$ cat src/rtl/gpio_ctrl_pkg.sv
// Shared GPIO types and sizes used by the input conditioning path and the CSR block.
package gpio_ctrl_pkg;

   localparam int GPIO_WIDTH      = 32;
   localparam int GPIO_DEBOUNCE_W = 8;

   typedef logic [GPIO_WIDTH-1:0] gpio_vec_t;

endpackage

$ cat src/rtl/gpio_in_sync_if.sv
// Pad/CSR-facing signal bundle for gpio_in_sync; master drives pins and controls, slave is the block.
interface gpio_in_sync_if
   import gpio_ctrl_pkg::*;
#(
   parameter int WIDTH      = GPIO_WIDTH,
   parameter int DEBOUNCE_W = GPIO_DEBOUNCE_W
) ();

   logic [WIDTH-1:0]      gpio_in;
   logic [DEBOUNCE_W-1:0] debounce_thr;
   logic [WIDTH-1:0]      rise_en;
   logic [WIDTH-1:0]      fall_en;
   logic [WIDTH-1:0]      irq_clr;
   logic [WIDTH-1:0]      gpio_sync;
   logic [WIDTH-1:0]      rise_pulse;
   logic [WIDTH-1:0]      fall_pulse;
   logic [WIDTH-1:0]      irq_pending;
   logic                  irq;

   modport master (
      output gpio_in, debounce_thr, rise_en, fall_en, irq_clr,
      input  gpio_sync, rise_pulse, fall_pulse, irq_pending, irq
   );

   modport slave (
      input  gpio_in, debounce_thr, rise_en, fall_en, irq_clr,
      output gpio_sync, rise_pulse, fall_pulse, irq_pending, irq
   );

endinterface

$ cat src/rtl/gpio_in_sync_bit.sv
// One GPIO bit: synchroniser, debounce filter, filtered level, edge pulses and sticky pending flag.
module gpio_in_sync_bit
   import gpio_ctrl_pkg::*;
#(
   parameter int SYNC_STAGES = 2,
   parameter int DEBOUNCE_W  = GPIO_DEBOUNCE_W
) (
   input  logic                  sys_clk,
   input  logic                  rst_n,
   input  logic                  pin,
   input  logic [DEBOUNCE_W-1:0] thr,
   input  logic                  rise_en,
   input  logic                  fall_en,
   input  logic                  irq_clr,
   output logic                  level,
   output logic                  rise_pulse,
   output logic                  fall_pulse,
   output logic                  pending
);

   (* ASYNC_REG = "TRUE" *) logic [SYNC_STAGES-1:0] sync_p0;
   logic [DEBOUNCE_W-1:0] cnt_p1;
   logic                  level_d_p2;
   logic                  s;
   logic                  set;

   assign s   = sync_p0[SYNC_STAGES-1];
   assign set = (rise_pulse & rise_en) | (fall_pulse & fall_en);

   always_ff @(posedge sys_clk) begin
      if (!rst_n) begin
         sync_p0    <= '0;
         cnt_p1     <= '0;
         level      <= 1'b0;
         level_d_p2 <= 1'b0;
         rise_pulse <= 1'b0;
         fall_pulse <= 1'b0;
         pending    <= 1'b0;
      end else begin
         // synchroniser stage
         sync_p0 <= {sync_p0[SYNC_STAGES-2:0], pin};

         // debounce stage: threshold compared live so a lowered value takes effect at once
         if (s != level) begin
            if (cnt_p1 >= thr) begin
               level  <= s;
               cnt_p1 <= '0;
            end else begin
               cnt_p1 <= cnt_p1 + DEBOUNCE_W'(1);
            end
         end else begin
            cnt_p1 <= '0;
         end

         // edge stage: pulses trail the level change by one cycle
         level_d_p2 <= level;
         rise_pulse <= level & ~level_d_p2;
         fall_pulse <= ~level & level_d_p2;

         // pending stage: a qualifying edge beats a simultaneous clear
         if (set)
            pending <= 1'b1;
         else if (irq_clr)
            pending <= 1'b0;
      end
   end

endmodule

$ cat src/rtl/gpio_in_sync.sv
// GPIO input conditioning: one gpio_in_sync_bit per pin, pending bits OR-ed into a single irq.
module gpio_in_sync
   import gpio_ctrl_pkg::*;
#(
   parameter int WIDTH       = GPIO_WIDTH,
   parameter int SYNC_STAGES = 2,
   parameter int DEBOUNCE_W  = GPIO_DEBOUNCE_W
) (
   input  logic           sys_clk,
   input  logic           rst_n,
   gpio_in_sync_if.slave  bus
);

   logic [WIDTH-1:0] pending_vec;

   for (genvar i = 0; i < WIDTH; i++) begin : g_bit
      gpio_in_sync_bit #(
         .SYNC_STAGES (SYNC_STAGES),
         .DEBOUNCE_W  (DEBOUNCE_W)
      ) u_bit (
         .sys_clk    (sys_clk),
         .rst_n      (rst_n),
         .pin        (bus.gpio_in[i]),
         .thr        (bus.debounce_thr),
         .rise_en    (bus.rise_en[i]),
         .fall_en    (bus.fall_en[i]),
         .irq_clr    (bus.irq_clr[i]),
         .level      (bus.gpio_sync[i]),
         .rise_pulse (bus.rise_pulse[i]),
         .fall_pulse (bus.fall_pulse[i]),
         .pending    (pending_vec[i])
      );
   end

   assign bus.irq_pending = pending_vec;
   assign bus.irq         = |pending_vec;

endmodule

$ cat src/flat_wrapper.sv
// flat-port wrapper written by rule: the top's interface ports become plain ports
module gpio_in_sync_flat import gpio_ctrl_pkg::*;
#(
   parameter int WIDTH       = GPIO_WIDTH,
   parameter int SYNC_STAGES = 2,
   parameter int DEBOUNCE_W  = GPIO_DEBOUNCE_W
)
  (sys_clk, rst_n, bus_gpio_in, bus_debounce_thr, bus_rise_en, bus_fall_en, bus_irq_clr, bus_gpio_sync, bus_rise_pulse, bus_fall_pulse, bus_irq_pending, bus_irq);
  gpio_in_sync_if #(.WIDTH(WIDTH), .DEBOUNCE_W(DEBOUNCE_W)) bus_i ();
  input  logic sys_clk;
  input  logic rst_n;
  input wire logic [$bits(bus_i.gpio_in)-1:0] bus_gpio_in;
  input wire logic [$bits(bus_i.debounce_thr)-1:0] bus_debounce_thr;
  input wire logic [$bits(bus_i.rise_en)-1:0] bus_rise_en;
  input wire logic [$bits(bus_i.fall_en)-1:0] bus_fall_en;
  input wire logic [$bits(bus_i.irq_clr)-1:0] bus_irq_clr;
  output wire logic [$bits(bus_i.gpio_sync)-1:0] bus_gpio_sync;
  output wire logic [$bits(bus_i.rise_pulse)-1:0] bus_rise_pulse;
  output wire logic [$bits(bus_i.fall_pulse)-1:0] bus_fall_pulse;
  output wire logic [$bits(bus_i.irq_pending)-1:0] bus_irq_pending;
  output wire logic [$bits(bus_i.irq)-1:0] bus_irq;
  assign bus_i.gpio_in = bus_gpio_in;
  assign bus_i.debounce_thr = bus_debounce_thr;
  assign bus_i.rise_en = bus_rise_en;
  assign bus_i.fall_en = bus_fall_en;
  assign bus_i.irq_clr = bus_irq_clr;
  assign bus_gpio_sync = bus_i.gpio_sync;
  assign bus_rise_pulse = bus_i.rise_pulse;
  assign bus_fall_pulse = bus_i.fall_pulse;
  assign bus_irq_pending = bus_i.irq_pending;
  assign bus_irq = bus_i.irq;
  gpio_in_sync #(.WIDTH(WIDTH), .SYNC_STAGES(SYNC_STAGES), .DEBOUNCE_W(DEBOUNCE_W)) u_core (.sys_clk(sys_clk), .rst_n(rst_n), .bus(bus_i));
endmodule
$ cat config.mk
export PLATFORM = asap7
export DESIGN_NAME = gpio_in_sync_flat
export DESIGN_NICKNAME = d
export VERILOG_FILES = /design/src/rtl/gpio_ctrl_pkg.sv /design/src/rtl/gpio_in_sync_if.sv /design/src/rtl/gpio_in_sync_bit.sv /design/src/rtl/gpio_in_sync.sv /design/src/flat_wrapper.sv
export SDC_FILE = /design/constraint.sdc
export NUM_CORES = 1
export LEC_CHECK = 0
export BUFFER_PORTS_ARGS = -buffer_cell BUFx4_ASAP7_75t_R
export CORE_MARGIN = 0.5
export CORE_UTILIZATION = 45
export CORNER = TC
export DETAILED_ROUTE_END_ITERATION = 12
export PLACE_DENSITY = 0.65
export SETUP_SLACK_MARGIN = 50.0
export SYNTH_ARGS = -nofsm -noshare
export SYNTH_HDL_FRONTEND = slang
export SYNTH_SLANG_ARGS = --single-unit
$ cat constraint.sdc
# times in ps, capacitances in fF
create_clock -name sys_clk -period 280 [get_ports sys_clk]
set_input_delay 42 -clock sys_clk [delete_from_list [all_inputs] [get_ports sys_clk]]
set_output_delay 42 -clock sys_clk [all_outputs]
set_load 1 [all_outputs]
[After elaboration in Yosys (flattened, before gate mapping)]
Index checks and enable logic that the tools add are counted.
Word-level totals
  memories kept: 0
  bits in writable memories: 0
  ROM bits: 0
  register bits after elaboration: 480
  bits in latches: 0
  output and inout port bits: 129
Operators by class
  equality and inequality tests: 32
  add/subtract/negate cells: 32
  bitwise operators: 257
  $mul: 0
  $lt $le $gt $ge: 32
  divide/modulo/power cells: 0
  multiplexer cells: 64
  shifts and indexed selects: 0
  reduce and logical (&&, ||, !) cells: 97
Operator list (count)
  $add A8 B1 Y8 const B: 32
  $ge A8 B8 Y1: 32
  $and A1 B1 Y1: 128
  $not A1 Y1: 97
  $reduce_or A3 Y1: 32
  $mux W1: 64
  $reduce_and A2 Y1: 32
  $reduce_bool A2 Y1: 32
  $ne A1 B1 Y1: 32
  $or A1 B1 Y1: 32
  $reduce_or A32 Y1: 1

[Depth between registers and ports, before layout]
  depth in word-level cells: 3
  depth in mapped cells: 8

[By module]
From an unflattened synthesis, not the netlist that was laid out.
Second synthesis, totals
  cells, all modules: 2345
  area, all modules: 325.221 µm²
By module, submodules not included
  gpio_in_sync_bit (u_core.g_bit[0].u_bit ...): seq. area each 4.374 µm², cells each 73, times used 31, area each 10.133 µm²
  gpio_in_sync_bit (u_core.g_bit[9].u_bit): seq. area each 4.374 µm², cells each 73, times used 1, area each 10.119 µm²
  gpio_in_sync: seq. area each 0.000 µm², cells each 9, times used 1, area each 0.977 µm²

[Least setup slack after synthesis]
OpenSTA, ideal clock, no wires.
  path type: input -> register
  from: input port bus_debounce_thr[4]
  to: register u_core.g_bit[0].u_bit.cnt_p1[3]
  setup slack: 14.9 ps
  arrival time: 259.4 ps
  stages on the path: 7
  cell sequence: BUFx3 > BUFx2 > XNOR2x2 > OR3x1 > OA211x2 > BUFx6f > AND3x4
Between the ends
  longest elaborated chain between the ends: 2
Ends and longest elaborated chain
  from (decl): line flat_wrapper.sv:13  | input wire logic [$bits(bus_i.debounce_thr)-1:0] bus_debounce_thr;
  $ge A8 B8 Y1: line gpio_in_sync_bit.sv:45  | if (cnt_p1 >= thr) begin
  $reduce_or A3 Y1 (no source line)
  to (signal assigned): line gpio_in_sync_bit.sv:49  | cnt_p1 <= cnt_p1 + DEBOUNCE_W'(1);
  to (decl): line gpio_in_sync_bit.sv:22  | logic [DEBOUNCE_W-1:0] cnt_p1;
No other way between the ends.
A chain may end at the register's enable or synchronous reset.

[Worst setup path in the final report]
  from: register u_core.g_bit[15].u_bit.pending
  to: output port bus_irq
Between the ends
  longest elaborated chain between the ends: 1
Ends and longest elaborated chain
  from (decl): line gpio_in_sync_bit.sv:18  | output logic pending
  from (signal assigned): line gpio_in_sync_bit.sv:38  | pending <= 1'b0;
  from (signal assigned): line gpio_in_sync_bit.sv:62  | pending <= 1'b1;
  from (signal assigned): line gpio_in_sync_bit.sv:64  | pending <= 1'b0;
  $reduce_or A32 Y1: line gpio_in_sync.sv:36  | assign bus.irq = |pending_vec;
  to (decl): line flat_wrapper.sv:21  | output wire logic [$bits(bus_i.irq)-1:0] bus_irq;
No other way between the ends.

==> out/results.ini <==
[run_status]
outcome=finished with violations
violations=setup timing

[sta]
worst_clock_skew_ps=12.07
setup_viol=1
tns_ps=-66.11
period_share=1.236
drv_slew=0
postLayoutSetupSlackWorst_ps=-66.11
tightest_slew_ps=65.11
rsz0062_at_grt=yes
relSlewSlack=0.7965
max_freq_mhz=2889
hold_viol_final=0
period_needed_ps=346.1

[setup_path]
cp.arrival_ps=304
endpoint_kind=output port
cp.required_ps=238
start_kind=register
r2r_setup_slack_ps=27
setup.worst_path.start=u_core.g_bit[15].u_bit.pending$_SDFFE_PN0P_
path_max_fanout=2
ff2ff_path_depth=5
r2r_start=u_core.g_bit[16].u_bit.cnt_p1[6]$_SDFF_PP0_
crit_type=register to output port

[power]
p_clk_frac=0.386
power.total_mw=3.931
p_sw_uw=889.3
p_leak_nw=524.7
ir_worst_vdd_uv=5307
switching_share=0.2262
power_frac_seq=0.523
p_per_area_nw_per_um2=8723
combPwrFrac=0.091
cellInternalPower_mw=3.041

[yosys]
synth_warnings=1
postSynthCellCount=2463
synthFlopType=DFFHQNx1
synthTopCellsByArea=DFFHQNx1 (40%), AND3x4 (5.2%), XOR2x2 (4.2%)
ys_seq_area_frac=0.3973
synthArstFlopShare=0
synth_top_area_cell=DFFHQNx1
yosys-top-cells-count=DFFHQNx1 (480), BUFx2 (186), INVx1 (164)
ys_seq_elements=480
synthMostInstantiatedCell=DFFHQNx1
synth_fp_nets=2601
avgSynthCellArea_sq_um=0.1430
synth_area_sq_um=352.3
ys_types=40
yosys.area.top_type_share=0.3973

[finish]
layout.cells.non_filler=3560
syn2layout_area_growth_pct=27.91
final_nets=3421
antenna_cells=0
finalCoreUtilization=0.5804
drive_above_1_share=0.5978

[die]
die_width_um=28.98
row_count=103
start_util=0.4538
core_sq_um=776.4
die_y_um=28.98
pin_count=267
dieArea_sq_um=839.8

[min_path]
min_path_type=input pin to register
hold_path_startpoint=bus_fall_en[28]
whs_path_depth=3

[drt]
vias_per_cell=6.788
num_vias=24170
wl_um=7097
firstDrtPassIters=3
antenna_left=0
wl_per_cell_um=1.994
first_iter_violations=359
drc=0

[global_route]
grt-ovfl-total=0
grt_max_degree=27
first_global_vias=23580
grt_first_pass_wirelength_um=11060
grt_util_all_layers=0.09973

[run]
max_cap_viol_count=0

[clocking]
cts_tree=built
clk_latency_ps=101
clk_path_buf_depth=3
cts_buffers=27
clock_sinks=480
cts.htree.levels=1
cts_root_buffer=BUFx8
clk_pin_slew_ps=20

[place]
dp.cells=3004
io_buffers=266
detailed_place_hpwl_um=4959
globalplace.congestion=0.5736

-- cell usage in the layout (no fill, tap or decap), types with 43 or more instances in the layout --
cell type  synthesis  final
BUFx4f             3     77
AND3x1            97     97
DFFHQNx1         480    479
NOR2x1           133    128
AND2x4            63     71
OA211x2           92     92
OAI21x1           63     63
AND2x2           156    148
OR2x2             69     69
OR3x1            124    124
OA22x2            63     63
OA21x2            62     62
XOR2x2            93     93
AO22x1            64     63
BUFx2            186    199
BUFx4              0    137
XNOR2x1           56     56
XNOR2x2           43     43
INVx1            164    109
INVx2              0     54
AND3x4            90     90
BUFx3             23    517
NAND2x1          126    126
BUFx6f            25    105
-- final cells by class --
cell class / count / area [sq um]
Fill cell: 3817 / 325.8
Multi-Input combinational cell: 1579 / 186.1
Sequential cell: 480 / 140.0
Timing Repair Buffer: 1031 / 97.63
Clock buffer: 38 / 10.26
Inverter: 164 / 7.990
Tap cell: 258 / 7.523
Clock inverter: 10 / 1.137
-- worst paths after layout --
check / to
setup / recovery: bus_irq
hold / removal: u_core.g_bit[28].u_bit.pending$_SDFFE_PN0P_
setup reg to reg: u_core.g_bit[16].u_bit.cnt_p1[4]$_SDFF_PP0_
hold reg to reg: u_core.g_bit[21].u_bit.sync_p0[1]$_SDFF_PN0_
-- power by group through the flow --
| stage | combinational, mW | clock, mW | sequential [mW] |
|---|---|---|---|
| after floorplan | 0.221 | 0 | 2.13 |
| after global placement | 0.313 | 0 | 2.13 |
| after detailed placement | 0.317 | 0 | 2.13 |
| after CTS | 0.357 | 1.53 | 2.06 |
| after global routing | 0.373 | 1.59 | 2.05 |
| final | 0.359 | 1.52 | 2.06 |
-- state kept, by name, indices dropped and copies added (netlist names) --
| register | count |
|---|---|
| u_core.g_bit.u_bit.fall_pulse | 32 |
| u_core.g_bit.u_bit.sync_p0 | 64 |
| u_core.g_bit.u_bit.pending | 32 |
| u_core.g_bit.u_bit.level | 32 |
| u_core.g_bit.u_bit.level_d_p2 | 32 |
| u_core.g_bit.u_bit.rise_pulse | 32 |
| u_core.g_bit.u_bit.cnt_p1 | 256 |
-- stage by stage --
stage                     area (sq um)  hold WS, ps  setup slack (ps)
after detailed placement         392.2        49.11            -27.54
after CTS                        443.4     0.004496            -71.49
after global routing             450.6      0.06874            -78.00
final                            450.6        2.743            -66.11
after floorplan                  355.4        48.05             25.60
after global placement           392.2        49.17            -24.20
-- worst max-delay path: stages (launching register included) --
cell and delay, ps:
DFFHQNx1 62, AND4x1 41, AND5x2 40, AND4x1 31, INVx1 10, BUFx4f 19
-- cell families (layout without fill, tap and decap cells) --
kind of cell / after synthesis / count (layout) / share of synthesized area
adders and majority gates: 34 / 34 / 0.01266
AOI/OAI and AO/OA: 415 / 415 / 0.1453
xor gates and xnor gates: 192 / 192 / 0.08972
and+or+nand+nor: 938 / 938 / 0.2769
buffers and inverters: 404 / 1243 / 0.07813
DFF: 480 / 480 / 0.3973
-- metal layers --
| layer | routed length (um) | vias to the layer above | part of all wire | track usage |
|---|---|---|---|---|
| M7 | 0 | - | 0 | 0 |
| M4 | 447 | 236 | 0.063 | 0.01620 |
| M1 | - | 9772 | - | - |
| M3 | 3746 | 925 | 0.53 | 0.2258 |
| M2 | 2698 | 13230 | 0.38 | 0.2191 |
| M5 | 203 | 2 | 0.029 | 0.01905 |
| M6 | 0 | 0 | 0 | 0 |
-- what timing repair did --
| action | in CTS | in global routing |
|---|---|---|
| endpoints found under the hold margin | 64 | 5 |
| hold buffers | 189 | 8 |
| pin swaps | 193 | 73 |
| setup buffers | 258 | 53 |
| gates resized for setup | 153 | 100 |
| endpoints found under the setup margin | 417 | 417 |
| gates cloned | 0 | 0 |
(Power assumes the default switching activity.)
